`src/rtl/msdap_pkg.sv`:
```
// Shared types and constants for the MSDAP output path.
package msdap_pkg;
    localparam int MSDAP_OUT_W = 40;
    localparam int CNT_W       = 6;

    typedef logic [MSDAP_OUT_W-1:0] word_t;

    typedef enum logic [1:0] {
        IDLE  = 2'd0,
        WAIT  = 2'd1,
        SHIFT = 2'd2
    } out_state_t;
endpackage

```
`src/rtl/msdap_out_chan.sv`:
```
// One output channel: hold register + valid flag, MSB-first shift register, overrun detect.
// Capture is unconditional (no backpressure); ovr_o pulses when an unconsumed word is replaced.
module msdap_out_chan
    import msdap_pkg::*;
#(
    parameter int DATA_W = MSDAP_OUT_W
) (
    input  logic              sClk,
    input  logic              reset,
    input  logic              start,
    input  logic              ready_i,
    input  logic [DATA_W-1:0] y_i,
    input  logic              load_i,
    input  logic              shift_i,
    output logic              hv_o,
    output logic              msb_o,
    output logic              ovr_o
);
    logic [DATA_W-1:0] hold_q, hold_d;
    logic [DATA_W-1:0] sh_q, sh_d;
    logic              hv_q, hv_d;

    always_comb begin
        hold_d = hold_q;
        hv_d   = hv_q;
        sh_d   = sh_q;
        if (ready_i) begin
            hold_d = y_i;
            hv_d   = 1'b1;
        end else if (load_i) begin
            hv_d   = 1'b0;
        end
        // The zero fill leaves sh_q empty once a frame ends, so the pin idles low.
        if (load_i) begin
            sh_d = hold_q;
        end else if (shift_i) begin
            sh_d = {sh_q[DATA_W-2:0], 1'b0};
        end
    end

    always_ff @(posedge sClk or negedge reset) begin
        if (!reset) begin
            hold_q <= '0;
            hv_q   <= 1'b0;
            sh_q   <= '0;
        end else if (start) begin
            hold_q <= '0;
            hv_q   <= 1'b0;
            sh_q   <= '0;
        end else begin
            hold_q <= hold_d;
            hv_q   <= hv_d;
            sh_q   <= sh_d;
        end
    end

    assign hv_o  = hv_q;
    assign msb_o = sh_q[DATA_W-1];
    assign ovr_o = ready_i & hv_q & ~load_i;
endmodule

```
`src/rtl/msdap_out_serializer.sv`:
```
// Frames L/R ALU results onto serial pins; a frame starts one edge after both words are held.
// No backpressure: new words are always captured, and an unconsumed overwrite sets sticky overrun.
module msdap_out_serializer
    import msdap_pkg::*;
#(
    parameter int DATA_W = MSDAP_OUT_W
) (
    input  logic              sClk,
    input  logic              reset,
    input  logic              start,
    input  logic [DATA_W-1:0] y_L,
    input  logic              ready_L,
    input  logic [DATA_W-1:0] y_R,
    input  logic              ready_R,
    output logic              OutReady,
    output logic              OutputL,
    output logic              OutputR,
    output logic              busy,
    output logic              overrun
);
    out_state_t       state_q;
    logic [CNT_W-1:0] bit_cnt_q;
    logic             out_rdy_q;
    logic             overrun_q;

    logic hv_l, hv_r, ovr_l, ovr_r;
    logic load, shift;

    // Reload on the last bit gives back-to-back frames with no idle cycle.
    assign load  = hv_l & hv_r & ((state_q != SHIFT) | (bit_cnt_q == '0));
    assign shift = (state_q == SHIFT) & ~load;

    msdap_out_chan #(.DATA_W(DATA_W)) u_chan_l (
        .sClk    (sClk),
        .reset   (reset),
        .start   (start),
        .ready_i (ready_L),
        .y_i     (y_L),
        .load_i  (load),
        .shift_i (shift),
        .hv_o    (hv_l),
        .msb_o   (OutputL),
        .ovr_o   (ovr_l)
    );

    msdap_out_chan #(.DATA_W(DATA_W)) u_chan_r (
        .sClk    (sClk),
        .reset   (reset),
        .start   (start),
        .ready_i (ready_R),
        .y_i     (y_R),
        .load_i  (load),
        .shift_i (shift),
        .hv_o    (hv_r),
        .msb_o   (OutputR),
        .ovr_o   (ovr_r)
    );

    always_ff @(posedge sClk or negedge reset) begin
        if (!reset) begin
            state_q   <= IDLE;
            bit_cnt_q <= '0;
            out_rdy_q <= 1'b0;
            overrun_q <= 1'b0;
        end else if (start) begin
            state_q   <= IDLE;
            bit_cnt_q <= '0;
            out_rdy_q <= 1'b0;
            overrun_q <= 1'b0;
        end else begin
            overrun_q <= overrun_q | ovr_l | ovr_r;
            if (load) begin
                state_q   <= SHIFT;
                bit_cnt_q <= CNT_W'(DATA_W - 1);
                out_rdy_q <= 1'b1;
            end else if ((state_q == SHIFT) && (bit_cnt_q != '0)) begin
                bit_cnt_q <= bit_cnt_q - CNT_W'(1);
            end else begin
                // Not loading, so hv flags next cycle are simply hv | ready.
                state_q   <= (hv_l | ready_L | hv_r | ready_R) ? WAIT : IDLE;
                bit_cnt_q <= '0;
                out_rdy_q <= 1'b0;
            end
        end
    end

    assign OutReady = out_rdy_q;
    assign busy     = (state_q == SHIFT);
    assign overrun  = overrun_q;
endmodule

```
`config.mk`:
```
export PLATFORM = ihp-sg13g2
export DESIGN_NAME = msdap_out_serializer
export DESIGN_NICKNAME = d
export VERILOG_FILES = /design/src/rtl/msdap_pkg.sv /design/src/rtl/msdap_out_chan.sv /design/src/rtl/msdap_out_serializer.sv
export SDC_FILE = /design/constraint.sdc
export NUM_CORES = 1
export LEC_CHECK = 0
export ABC_CLOCK_PERIOD_IN_PS = 1500
export BUFFER_PORTS_ARGS = -buffer_cell sg13g2_buf_2
export CAP_MARGIN = 40
export CORE_ASPECT_RATIO = 0.75
export CORE_MARGIN = 22
export CORE_UTILIZATION = 58
export DETAILED_ROUTE_END_ITERATION = 8
export PLACE_DENSITY = 0.8
export REMOVE_ABC_BUFFERS = 1
export SLEW_MARGIN = 10
export SYNTH_ARGS = -nofsm -noshare
export SYNTH_HDL_FRONTEND = slang
export SYNTH_SLANG_ARGS = --single-unit
export TNS_END_PERCENT = 5
```
`constraint.sdc`:
```
create_clock -name sClk -period 1.5 [get_ports sClk]
set_clock_uncertainty 0.05 [all_clocks]
set_input_delay 0.15 -clock sClk [delete_from_list [all_inputs] [get_ports sClk]]
set_output_delay 0.15 -clock sClk [all_outputs]
set_load 0.02 [all_outputs]
```
Word level (Yosys, flattened, before mapping)

Cells that the tools add are included.
Widths: inputs -> output; s select.

Register bits: 172
Bits in latches: 0
RAM bits: 0
Memory bits (read-only): 0
Bits of input ports: 85
Output and inout bits: 5
Logic and storage cells: 62
Memories kept: 0

$add $sub $neg: 1
Multiply operators: 0
Div/mod/pow operators: 0
Magnitude comparators: 0
Equality and inequality tests: 3
Shift-type cells: 0
Muxes and demuxes: 26
Bitwise gates (word level): 14
Reduce and logical (&&, ||, !) cells: 8

Operators with widths:

| operator            | count |
|---|---|
| $mux 40             | 10 |
| $mux 6              | 3 |
| $mux 1              | 10 |
| $reduce_bool 3->1   | 3 |
| $and 1x1->1         | 7 |
| $logic_not 6->1     | 1 |
| $mux 2              | 3 |
| $or 1x1->1          | 6 |
| $reduce_bool 6->1   | 1 |
| $sub 6x1->6 const B | 1 |
| $reduce_bool 2->1   | 2 |
| $ne 3x2->1 const B  | 1 |
| $eq 2x2->1 const B  | 1 |
| $ne 2x2->1 const B  | 1 |
| $logic_and 1x1->1   | 1 |
| $not 1->1           | 1 |

Longest topological paths before layout

Gate-level depths: netlist of the first run.

Depth in word-level cells: 8
Gate-level depth with buffers: 9
Depth with buffers taken out: 4

Hierarchy

From an unflattened synthesis of the first run, not the netlist that was laid out.

Cell total of the unflattened synthesis: 842
Area total of the unflattened synthesis: 15295.3 um^2

Modules (own cells, without submodules):

| module               | instances | cells each | area an instance (um^2) | sequential area each (um^2) |
|---|---|---|---|---|
| msdap_out_chan       | 2         | 397        | 7235.8                  | 3968.1 |
| msdap_out_serializer | 1         | 48         | 823.7                   | 440.9 |

Least setup slack after synthesis of the first run

OpenSTA, ideal clock, no wires.

Kind: reg2reg
Start point: reg u_chan_r.hv_q (netlist: u_chan_r.hv_o)
End point: reg u_chan_r.sh_q[30]
Library setup time: 0.138 ns
Arrival time: 0.921 ns
Required time: 1.312 ns
Slack: 0.391 ns
Stages on the path, launching flop included: 10
Path buffers: 5
Clock period less this slack: 1.109 ns
Cell sequence: dfrbpq_1 > buf_8 > and2_2 > buf_8 > nand3_1 > and2_1 > buf_4 > buf_16 > buf_16 > a221oi_1

Word-level cells in the longest chain between the ends: 5
Elaborated cells on any way between the ends: 7
Classes of those cells: mux (2); bitwise (4); reduce/logical (1)

Ends and longest elaborated chain:

| what                         | line                       | RTL |
|---|---|---|
| start, declared              | msdap_out_chan.sv:21       | `logic hv_q, hv_d;` |
| start signal, assigned       | msdap_out_chan.sv:52       | `hv_q <= hv_d;` |
| $and 1x1->1 (*) (2 in a row) | msdap_out_serializer.sv:30 | `assign load = hv_l & hv_r & ((state_q != SHIFT) \| (bit_cnt_q == '0));` |
| $not 1->1                    | msdap_out_serializer.sv:31 | `assign shift = (state_q == SHIFT) & ~load;` |
| $and 1x1->1                  | msdap_out_serializer.sv:31 |  |
| $reduce_bool 3->1 (no line)  | --                         |  |
| end signal, assigned         | msdap_out_chan.sv:45       | `sh_q <= '0;` |
| end signal, assigned         | msdap_out_chan.sv:49       | `sh_q <= '0;` |
| end signal, assigned         | msdap_out_chan.sv:53       | `sh_q <= sh_d;` |
| end, declared                | msdap_out_chan.sv:20       | `logic [DATA_W-1:0] sh_q, sh_d;` |

Mark *: on every way between the ends. The rest lies on a longest branch, timed or not.
A chain may end at the register's enable or synchronous reset.

Worst setup path after layout of the first run

Start point: reg bit_cnt_q[1]
End point: reg u_chan_l.sh_q[28]

Word-level cells in the longest chain between the ends: 6
Elaborated cells on any way between the ends: 8
Classes of those cells: mux (2); bitwise (4); reduce/logical (2)

Ends and longest elaborated chain:

| what                        | line                       | RTL |
|---|---|---|
| start, declared             | msdap_out_serializer.sv:22 | `logic [CNT_W-1:0] bit_cnt_q;` |
| start signal, assigned      | msdap_out_serializer.sv:74 | `bit_cnt_q <= CNT_W'(DATA_W - 1);` |
| start signal, assigned      | msdap_out_serializer.sv:77 | `bit_cnt_q <= bit_cnt_q - CNT_W'(1);` |
| $logic_not 6->1 (*)         | msdap_out_serializer.sv:30 |  |
| $or 1x1->1 (*)              | msdap_out_serializer.sv:30 |  |
| $and 1x1->1 (*)             | msdap_out_serializer.sv:30 |  |
| $not 1->1                   | msdap_out_serializer.sv:31 |  |
| $and 1x1->1                 | msdap_out_serializer.sv:31 |  |
| $reduce_bool 3->1 (no line) | --                         |  |
| end signal, assigned        | msdap_out_chan.sv:45       |  |
| end signal, assigned        | msdap_out_chan.sv:49       |  |
| end signal, assigned        | msdap_out_chan.sv:53       |  |
| end, declared               | msdap_out_chan.sv:20       |  |

Marks and branches as above.

==> results.sh, run 1 <==
export IMPL_portBuffers=89
export IMPL_rows=35
export IMPL_violations="max-fanout violations"
export IMPL_wl_metal4_um=978
export IMPL_detailed_place_area_um2=15500
export IMPL_worst_ir_drop_vdd_mv=14.1
export IMPL_dp_hpwl_mm=19.3
export IMPL_grt_pass1_wl_mm=45.5
export IMPL_grt_max_degree=17
export IMPL_grt_usage=0.0938
export IMPL_die_area_um2=40800
export IMPL_clk_latency_ps=370
export IMPL_ys_seq_area_frac=0.581
export IMPL_diodes=0
export IMPL_nWellTaps=0
export IMPL_top_level_ports=90
export IMPL_setup_viol=0
export IMPL_tns_ps=0
export IMPL_vias_per_cell=5.92
export IMPL_cts_inserted_buffers=49
export IMPL_crit_type="flop to flop"
export IMPL_worst_setup_path_end_kind="flop"
export IMPL_metal2_length_mm=15.2
export IMPL_crit_chain="nor3_2, a21o_1, and2_1, buf_1, buf_1, a221oi_1"
export IMPL_drive_gt1_frac=0.153
export IMPL_crit_reg2reg_launch="bit_cnt_q[1]$_DFF_PN0_"
export IMPL_startpoint="bit_cnt_q[1]$_DFF_PN0_"
export IMPL_slew_viol_final=0
export IMPL_clkTransAtPathRegs_ps=30
export IMPL_multi_input_area_um2=4350
export IMPL_route_detailed_drc=0
export IMPL_drt_total_wl_mm=28.7
export IMPL_via_count=6770
export IMPL_worst_pin_slew_ps=243
export IMPL_gp_congestion=0.537
export IMPL_start_util=0.599
export IMPL_r2r_setup_slack_ps=80
export IMPL_detail_route_antenna_nets=0
export IMPL_ys_ff_latch=171
export IMPL_fin_crit_sh=0.944
export IMPL_tritoncts="done"
export IMPL_fmax_mhz=707
export IMPL_routedWlPerCell_um=25.0
export IMPL_die_y_um=181
export IMPL_design_area_um2=18400
export IMPL_cp_required_ps=1680
export IMPL_status="finished with violations"
export IMPL_ys_flop_type="dfrbpq_1"
export IMPL_crit_path_max_incr_delay_ps=210
export IMPL_cp_max_fo=8
export IMPL_drv_cap=0
export IMPL_overflow=0
export IMPL_reg2reg_depth=6
export IMPL_yosys_warnings=1
export IMPL_syn_area_per_cell_um2=17.1
export IMPL_rsz0062_at_grt="no"
export IMPL_cts_sinks=171
export IMPL_syn_instance_count=844
export IMPL_worstSetupStartpointType="flop"
export IMPL_slew_limit_headroom=0.903
export IMPL_layout_commonest_cell="dfrbpq_1"
export IMPL_final_cell_mix="dfrbpq_1 (171), inv_1 (170), buf_2 (117)"
export IMPL_nets=1220
export IMPL_period_needed_ps=1420
export IMPL_core_area_um2=24100
export IMPL_yosysUniqueCellTypes=27
export IMPL_drtIter0Drc=372
export IMPL_timing_rr_end="u_chan_l.sh_q[28]$_DFFE_PN0P_"
export IMPL_p_leak_nw=508
export IMPL_antenna_found_initial=0
export IMPL_fin_util=0.766
export IMPL_hold_viol=0
export IMPL_ctsHtreeMaxLevel=5
export IMPL_regArea_um2=8380
export IMPL_grt_pass1_vias=7117
export IMPL_cts_root_buf="buf_8"
export IMPL_drtPass1Iterations=4
export IMPL_fillers=939
export IMPL_wl_metal3_mm=12.5
export IMPL_hp_class="input port to flop"
export IMPL_drv_fanout=1
export IMPL_cpMaxStageDelayCell="dfrbpq_1"
export IMPL_path_common_cell="buf_1"
export IMPL_crit_path_end="u_chan_l.sh_q[28]$_DFFE_PN0P_"
export IMPL_die_w_um=226
export IMPL_total_power_mw=12.0
export IMPL_syn_area_um2=14400
export IMPL_areaGrowthSynthToFinish_pct=27.8
export IMPL_crit_arrival_ps=1590
export IMPL_pwr_density_cell_nw_per_um2=653
export IMPL_cts_buffer_depth=3
[worst max-delay path, delay by kind of cell (launching register included)]
kind / cells / cell delay (ps)
AOI/OAI and AO/OA: 2 / 320
buffers and inverters: 2 / 370
DFF: 1 / 210
and+or+nand+nor: 2 / 340
[area by class of cell]
type | instances | share of cell area
clock inverters | 11 | 0.00325
inverters | 159 | 0.0470
repair buffers | 309 | 0.178
clock buffers | 49 | 0.0816
multi-input cells | 445 | 0.236
flip-flops and latches | 171 | 0.455
[cells in the mapped netlist, drive strengths merged, types with 3 or more instances]
library cell	count	area share
and2	4	0.0026
nand2	85	0.043
buf	69	0.057
nor2b	3	0.0019
o21ai	82	0.052
nand2b	82	0.052
dfrbpq	171	0.58
inv	159	0.060
a21oi	89	0.056
nand3	6	0.0038
nor3	5	0.0036
a221oi	78	0.079
[state kept, by name, indices dropped and copies added (netlist names), 2 cells and up]
name,cells
u_chan_l.sh_q,40
u_chan_r.hold_q,40
bit_cnt_q,6
state_q,2
u_chan_l.hold_q,40
u_chan_r.sh_q,40
[worst min path at each step]
stage / start / end / slack, ps / cells past startpoint
CTS: start / u_chan_r.hold_q[11]$_DFFE_PN0P_ / 40 / 3
finish: ready_L / u_chan_l.hold_q[26]$_DFFE_PN0P_ / 70 / 4
global placement: overrun$_DFF_PN0_ / overrun$_DFF_PN0_ / 230 / 2
floorplan: start / bit_cnt_q[0]$_DFF_PN0_ / 150 / 1
detailed placement: u_chan_l.hold_q[4]$_DFFE_PN0P_ / u_chan_l.sh_q[4]$_DFFE_PN0P_ / 240 / 2
global route: start / u_chan_r.hold_q[10]$_DFFE_PN0P_ / 70 / 3
[kinds of logic (layout without fill, tap and decap cells)]
logic type                after synthesis  count (layout)  share of synthesized area
AOI/OAI and AO/OA                     251             251                      0.188
xor gates and xnor gates                2               2                    0.00201
buffers and inverters                 228             528                      0.117
DFF                                   171             171                      0.581
and+or+nand+nor                       192             192                      0.112
[power breakdown]
part / switching [mW] / internal [mW] / total, mW
Combinational: 0.389 / 0.387 / 0.777
Sequential: 0.0949 / 6.50 / 6.59
Clock: 1.48 / 3.18 / 4.66
Total: 1.96 / 10.1 / 12.0
[what timing repair did]
item	in CTS	in global routing
setup endpoints to repair	0	3
setup buffers	0	0
gates resized for setup	0	1
hold endpoints to repair	81	0
hold buffers	84	0
[routing by layer]
metal	global-route usage	part of all wire	vias up
Metal1	-	-	3518
Metal4	0.00161	0.034	4
Metal5	0	0.0018	-
Metal3	0.146	0.44	198
Metal2	0.237	0.53	3050
[per-stage QoR]
stage	cells	hold WS, ps	worst slack, ps
finish	1144	65.0	84.6
global route	1144	72.4	2.34
CTS	1144	40.7	99.3
detailed placement	1000	237	113
global placement	1000	231	192
floorplan	775	153	-408
Power figures use the tool's default switching activity.
==> inputs of run 2 (changes only) <==
--- a/config.mk
+++ b/config.mk
@@ -5,14 +5,15 @@
 export SDC_FILE = /design/constraint.sdc
 export NUM_CORES = 1
 export LEC_CHECK = 0
+export ABC_AREA = 1
 export ABC_CLOCK_PERIOD_IN_PS = 1500
 export BUFFER_PORTS_ARGS = -buffer_cell sg13g2_buf_2
 export CAP_MARGIN = 40
 export CORE_ASPECT_RATIO = 0.75
 export CORE_MARGIN = 22
-export CORE_UTILIZATION = 58
+export CORE_UTILIZATION = 59
 export DETAILED_ROUTE_END_ITERATION = 8
-export PLACE_DENSITY = 0.8
+export PLACE_DENSITY = 0.81
 export REMOVE_ABC_BUFFERS = 1
 export SLEW_MARGIN = 10
 export SYNTH_ARGS = -nofsm -noshare
==> run 2 against run 1 <==
Compared with the run above:
- the flow still finishes with violations (max-fanout violations)
- first-iteration DRC count shrank 19%
- synthesized area is 4.1% higher
- sequential power grew 2%
- non-clock buffer count decreased by 8
- via count rose by 2.2%
- synthesized cell count is 17% higher
- core utilization shrank 0.25 points
- register-to-register slack worse by 20 ps
- largest cell class unchanged
- highest routed layer unchanged
==> results.sh, run 2 <==
export IMPL_status="finished with violations"
export IMPL_violations="max-fanout violations"
export IMPL_rsz0062_at_grt="yes"
export IMPL_grt_pass1_wl_mm=45.8
export IMPL_drive_gt1_frac=0.163
export IMPL_drtPass1Iterations=5
export IMPL_yosysMostFrequentCell="nor2_1"
export IMPL_areaGrowthSynthToFinish_pct=27.2
export IMPL_worstSetupStartpointType="flop"
export IMPL_diodes=0
export IMPL_power_clock_fraction=0.377
export IMPL_synth_area_leader_cell="dfrbpq_1"
export IMPL_synth_comb_area_leader="simple AND/OR/NAND/NOR gates"
export IMPL_route_detailed_drc=0
export IMPL_fmax_mhz=697
export IMPL_hold_depth=3
export IMPL_seq_power_share=0.543
export IMPL_top_level_ports=90
export IMPL_die_y_um=182
export IMPL_hold_viol=0
export IMPL_vias_per_cell=5.34
export IMPL_fin_crit_sh=0.956
export IMPL_synth_area_leaders="dfrbpq_1 (56%), nor2_1 (10%), inv_1 (6.0%)"
export IMPL_detail_route_antenna_nets=0
export IMPL_ys_seq_area_frac=0.558
export IMPL_tns_ps=0
export IMPL_yosysUniqueCellTypes=25
export IMPL_clk_latency_ps=370
export IMPL_dp_cells=1146
export IMPL_final_cell_count_no_fill=1295
export IMPL_regArea_um2=8380
export IMPL_cp_required_ps=1700
export IMPL_syn_area_um2=15000
export IMPL_hp_class="input port to flop"
export IMPL_grt_usage=0.0927
export IMPL_worst_ir_drop_vdd_mv=11.0
export IMPL_crit_type="flop to flop"
export IMPL_syn_instance_count=985
export IMPL_grt_pass1_vias=7307
export IMPL_crit_path_max_incr_delay_ps=190
export IMPL_hold_start="ready_R"
export IMPL_start_util=0.600
export IMPL_crit_chain="nor2_2, nand4_1, nand2_1, nand3_1, nand2_2, buf_1, buf_1, a21oi_1, nor2_1, nor2_2"
export IMPL_ys_ff_latch=171
export IMPL_die_w_um=228
export IMPL_core_area_um2=25000
export IMPL_metal2_length_mm=15.2
export IMPL_comb_power_share=0.080
export IMPL_cts_buffer_depth=3
export IMPL_synth_mux_area_frac=0
export IMPL_r2r_setup_slack_ps=70
export IMPL_hold_path_end="state_q[0]$_DFFE_PN0P_"
export IMPL_worst_setup_path_end_kind="flop"
export IMPL_gp_congestion=0.504
export IMPL_period_needed_ps=1430
export IMPL_nWellTaps=0
export IMPL_pwr_density_cell_nw_per_um2=651
export IMPL_crit_reg2reg_launch="bit_cnt_q[1]$_DFF_PN0_"
export IMPL_clkTransAtPathRegs_ps=30
export IMPL_cp_max_fo=7
export IMPL_setup_viol=0
export IMPL_cts_sinks=171
export IMPL_drtIter0Drc=303
export IMPL_drv_fanout=1
export IMPL_drt_total_wl_mm=28.4
export IMPL_syn_area_per_cell_um2=15.2
export IMPL_dp_hpwl_mm=19.1
export IMPL_design_area_um2=19100
export IMPL_ctsHtreeMaxLevel=5
export IMPL_die_area_um2=41600
export IMPL_wl_metal4_mm=1.08
export IMPL_cts_inserted_buffers=49
export IMPL_portBuffers=89
export IMPL_reg2reg_depth=10
export IMPL_yosys_warnings=1
export IMPL_multi_input_area_um2=4950
export IMPL_via_count=6918
export IMPL_synth_xor_area_frac=0.00193
export IMPL_grt_max_degree=17
export IMPL_netlist_area_leader_share=0.558
export IMPL_slew_viol_final=0
export IMPL_routedWlPerCell_um=21.9
export IMPL_overflow=0
export IMPL_layout_commonest_cell="nor2_1"
export IMPL_cts_root_buf="buf_8"
export IMPL_antenna_found_initial=0
export IMPL_drv_cap=0
export IMPL_nets=1371
export IMPL_swShare=0.172
export IMPL_timing_rr_end="u_chan_r.sh_q[31]$_DFFE_PN0P_"
export IMPL_synth_compound_area_frac=0.102
export IMPL_slew_limit_headroom=0.830
export IMPL_tritoncts="done"
export IMPL_total_power_mw=12.4
export IMPL_fillers=999
export IMPL_ys_flop_type="dfrbpq_1"
export IMPL_crit_family="simple AND/OR/NAND/NOR gates"
export IMPL_p_leak_nw=539
export IMPL_final_cell_mix="nor2_1 (208), inv_1 (177), dfrbpq_1 (170)"
export IMPL_crit_arrival_ps=1640
export IMPL_switchingPower_mw=2.14
export IMPL_synth_simple_area_share=0.225
export IMPL_path_buf_inv=2
export IMPL_wl_metal3_mm=12.1
export IMPL_cpMaxStageDelayCell="dfrbpq_1"
export IMPL_detailed_place_area_um2=16100
export IMPL_rows=36
export IMPL_worst_pin_slew_ps=427
export IMPL_synthTopCellsByCount="nor2_1 (210), dfrbpq_1 (171), inv_1 (166)"
export IMPL_intPower_mw=10.3
[run 2: worst register-to-register path: stages (launching register included)]
cell	delay, ps
dfrbpq_1	190
nor2_2	70
nand4_1	130
nand2_1	60
nand3_1	170
nand2_2	90
buf_1	160
buf_1	190
a21oi_1	80
nor2_1	100
nor2_2	40
[run 2: power groups by stage]
stage / Sequential (mW) / Clock, mW / Combinational, mW
after global placement: 6.78 / 0 / 0.795
after CTS: 6.74 / 4.69 / 0.960
after detailed placement: 6.79 / 0 / 0.821
after global routing: 6.77 / 4.90 / 1.11
final: 6.75 / 4.68 / 0.996
after floorplan: 6.76 / 0 / 0.473
[run 2: area by class of cell]
cell class / count / area share
Sequential cell: 171 / 0.439
Timing Repair Buffer: 301 / 0.170
Clock buffer: 49 / 0.0788
Clock inverter: 11 / 0.00314
Inverter: 169 / 0.0498
Multi-Input combinational cell: 594 / 0.259
[run 2: how the worst max path moves through the flow]
| stage | start | endpoint | cells after the start |
|---|---|---|---|
| 6_report | bit_cnt_q[1]$_DFF_PN0_ | u_chan_r.sh_q[31]$_DFFE_PN0P_ | 10 |
| 5_1_grt | bit_cnt_q[0]$_DFF_PN0_ | u_chan_r.sh_q[31]$_DFFE_PN0P_ | 10 |
| 4_1_cts | bit_cnt_q[2]$_DFF_PN0_ | u_chan_r.sh_q[31]$_DFFE_PN0P_ | 11 |
| 3_5_place_dp | bit_cnt_q[2]$_DFF_PN0_ | u_chan_r.sh_q[31]$_DFFE_PN0P_ | 11 |
| 3_3_place_gp | bit_cnt_q[2]$_DFF_PN0_ | u_chan_r.sh_q[2]$_DFFE_PN0P_ | 11 |
| 2_1_floorplan | state_q[1]$_DFFE_PN0P_ | u_chan_l.sh_q[10]$_DFFE_PN0P_ | 9 |
[run 2: kinds of logic after synthesis]
| family | after synthesis |
|---|---|
| AND/OR/NAND/NOR | 424 |
| buffers and inverters | 220 |
| flip-flops | 171 |
| AO/OA/AOI/OAI | 168 |
| XOR/XNOR | 2 |
[run 2: metal layers]
| metal | share of wire | GRT usage |
|---|---|---|
| Metal5 | 0.00067 | 0 |
| Metal4 | 0.038 | 0.00159 |
| Metal3 | 0.43 | 0.144 |
| Metal2 | 0.54 | 0.235 |
[run 2: through the flow]
stage,setup WS [ps],utilization,hold slack [ps]
after floorplan,-857,-,156
after global placement,129,0.642,224
after detailed placement,42.3,0.642,229
after CTS,28.8,0.759,5.64
after global routing,-37.4,0.763,30.7
final,66.0,0.763,24.4
[run 2: repair_timing]
item / 4_1_cts / 5_1_grt
hold endpoints to repair: 83 / 0
setup buffers: 0 / 6
endpoints found under the setup margin: 0 / 80
resized for setup: 0 / 22
hold buffers: 83 / 0
==> inputs of run 3 (changes only) <==
--- a/config.mk
+++ b/config.mk
@@ -8,7 +8,7 @@
 export ABC_AREA = 1
 export ABC_CLOCK_PERIOD_IN_PS = 1500
 export BUFFER_PORTS_ARGS = -buffer_cell sg13g2_buf_2
-export CAP_MARGIN = 40
+export CAP_MARGIN = 10
 export CORE_ASPECT_RATIO = 0.75
 export CORE_MARGIN = 22
 export CORE_UTILIZATION = 59
==> constraint.sdc (replaced) <==
create_clock -name sClk -period 1.5 [get_ports sClk]
set_clock_uncertainty 0.05 [all_clocks]
set_input_delay 0.225 -clock sClk [delete_from_list [all_inputs] [get_ports sClk]]
set_output_delay 0.225 -clock sClk [all_outputs]
set_load 0.02 [all_outputs]
==> run 3 against run 2 <==
Compared with the run above:
- the run still ends with max-fanout violations unresolved
- setup slack worse by 26 ps
- clock power hardly changed
- final cell count is 0.69% lower
- global-route usage rose by 0.079 points
- hold slack better by 11 ps
- final area shrank 0.20%
==> results.sh, run 3 (synthesis results as in run 2) <==
export IMPL_swShare=0.173
export IMPL_worstSetupStartpointType="flop"
export IMPL_fin_crit_sh=0.974
export IMPL_hold_path_end="u_chan_r.hold_q[22]$_DFFE_PN0P_"
export IMPL_cts_root_buf="buf_8"
export IMPL_slew_viol_final=0
export IMPL_final_cell_mix="nor2_1 (209), inv_1 (177), dfrbpq_1 (170)"
export IMPL_rsz0062_at_grt="yes"
export IMPL_timing_rr_end="u_chan_l.sh_q[5]$_DFFE_PN0P_"
export IMPL_cts_inserted_buffers=49
export IMPL_grt_pass1_wl_mm=46.0
export IMPL_crit_type="flop to flop"
export IMPL_drv_fanout=1
export IMPL_die_y_um=182
export IMPL_via_count=7034
export IMPL_hold_start="y_R[22]"
export IMPL_top_level_ports=90
export IMPL_hp_class="input port to flop"
export IMPL_cp_required_ps=1690
export IMPL_layout_commonest_cell="nor2_1"
export IMPL_pwr_density_cell_nw_per_um2=652
export IMPL_whs_ps=34.9
export IMPL_detail_route_antenna_nets=0
export IMPL_path_buf_inv=3
export IMPL_setup_viol=0
export IMPL_nets=1362
export IMPL_r2r_setup_slack_ps=40
export IMPL_clkTransAtPathRegs_ps=30
export IMPL_design_area_um2=19100
export IMPL_status="finished with violations"
export IMPL_fin_util=0.762
export IMPL_worst_ir_drop_vdd_mv=22.1
export IMPL_diodes=0
export IMPL_overflow=0
export IMPL_comb_power_share=0.081
export IMPL_power_clock_fraction=0.376
export IMPL_detailed_place_area_um2=16100
export IMPL_crit_chain="nor2_2, nand4_1, nand2_1, nand3_1, nor2_2, inv_8, buf_2, buf_2, nor2b_1, nor2_1, nor2_1"
export IMPL_drive_gt1_frac=0.184
export IMPL_worst_setup_path_end_kind="flop"
export IMPL_start_util=0.600
export IMPL_clk_latency_ps=360
export IMPL_areaGrowthSynthToFinish_pct=26.9
export IMPL_post_place_ws_ps=4.16
export IMPL_tns_ps=0
export IMPL_nWellTaps=0
export IMPL_hold_depth=3
export IMPL_intPower_mw=10.3
export IMPL_cp_max_fo=7
export IMPL_total_power_mw=12.4
export IMPL_die_area_um2=41600
export IMPL_fmax_mhz=685
export IMPL_route_detailed_drc=0
export IMPL_antenna_found_initial=0
export IMPL_crit_family="simple AND/OR/NAND/NOR gates"
export IMPL_crit_reg2reg_launch="bit_cnt_q[0]$_DFF_PN0_"
export IMPL_gp_congestion=0.505
export IMPL_tritoncts="done"
export IMPL_drtIter0Drc=380
export IMPL_slew_limit_headroom=0.900
export IMPL_drtPass1Iterations=5
export IMPL_routedWlPerCell_um=22.6
export IMPL_crit_path_max_incr_delay_ps=190
export IMPL_switchingPower_mw=2.15
export IMPL_period_needed_ps=1460
export IMPL_hold_viol=0
export IMPL_crit_arrival_ps=1650
export IMPL_dp_hpwl_mm=19.4
export IMPL_portBuffers=89
export IMPL_grt_max_degree=17
export IMPL_ctsHtreeMaxLevel=5
export IMPL_rows=36
export IMPL_setup_ws_ps=39.6
export IMPL_seq_power_share=0.543
export IMPL_violations="max-fanout violations"
export IMPL_vias_per_cell=5.47
export IMPL_grt_usage=0.0935
export IMPL_worst_pin_slew_ps=252
export IMPL_cpMaxStageDelayCell="dfrbpq_2"
export IMPL_cts_sinks=171
export IMPL_die_w_um=228
export IMPL_grt_pass1_vias=7154
export IMPL_drv_cap=0
export IMPL_drt_total_wl_mm=29.0
export IMPL_dp_cells=1143
export IMPL_reg2reg_depth=11
export IMPL_p_leak_nw=541
export IMPL_final_cell_count_no_fill=1286
export IMPL_core_area_um2=25000
export IMPL_cts_buffer_depth=3
==> run 3: changes by cell type in the layout (fill, tap and decap cells not counted), sizes merged <==
cell | previous run | this run
buf | 267 | 263
dlygate4sd3 | 83 | 78
==> run 3: metal layers <==
metal | wire length, um | global-route usage | vias up
Metal3 | 12000 | 0.140 | 172
Metal4 | 1040 | 0.00137 | 2
Metal5 | 11 | 0 | -
Metal2 | 16000 | 0.244 | 3149
Metal1 | - | - | 3711
==> run 3: power by group through the flow <==
stage               clock network [mW]  logic [mW]  registers (mW)
finish                            4.68        1.00            6.75
global route                      4.92        1.11            6.77
CTS                               4.69       0.961            6.75
detailed placement                   0       0.830            6.79
global placement                     0       0.798            6.78
floorplan                            0       0.473            6.76
==> run 3: timing repair <==
action                                 4_1_cts  5_1_grt
endpoints found under the hold margin       77        1
hold buffers                                77        1
pin swaps                                    0        5
gates resized for setup                      2       27
setup endpoints to repair                    7       75
setup buffers                                0        5
==> run 3: tightest hold or removal path: stages <==
cell,delay (ps)
buf_2,60
inv_1,40
o21ai_1,80
==> run 3: how the worst max path moves through the flow <==
stage,cells after the start,endpoint,startpoint
after floorplan,9,u_chan_l.sh_q[10]$_DFFE_PN0P_,state_q[1]$_DFFE_PN0P_
after global placement,10,u_chan_r.sh_q[18]$_DFFE_PN0P_,bit_cnt_q[0]$_DFF_PN0_
after detailed placement,11,u_chan_r.sh_q[3]$_DFFE_PN0P_,bit_cnt_q[0]$_DFF_PN0_
after CTS,11,u_chan_r.sh_q[3]$_DFFE_PN0P_,bit_cnt_q[1]$_DFF_PN0_
after global routing,11,u_chan_l.sh_q[5]$_DFFE_PN0P_,bit_cnt_q[0]$_DFF_PN0_
final,11,u_chan_l.sh_q[5]$_DFFE_PN0P_,bit_cnt_q[0]$_DFF_PN0_
==> run 3: final cells by class <==
cell class	count	area, um^2
clock buffer	49	1500
clock inverter	11	59.9
fill	992	5960
inverter	169	947
multi-input combinational	594	4970
sequential	171	8380
timing repair buffer	292	3200
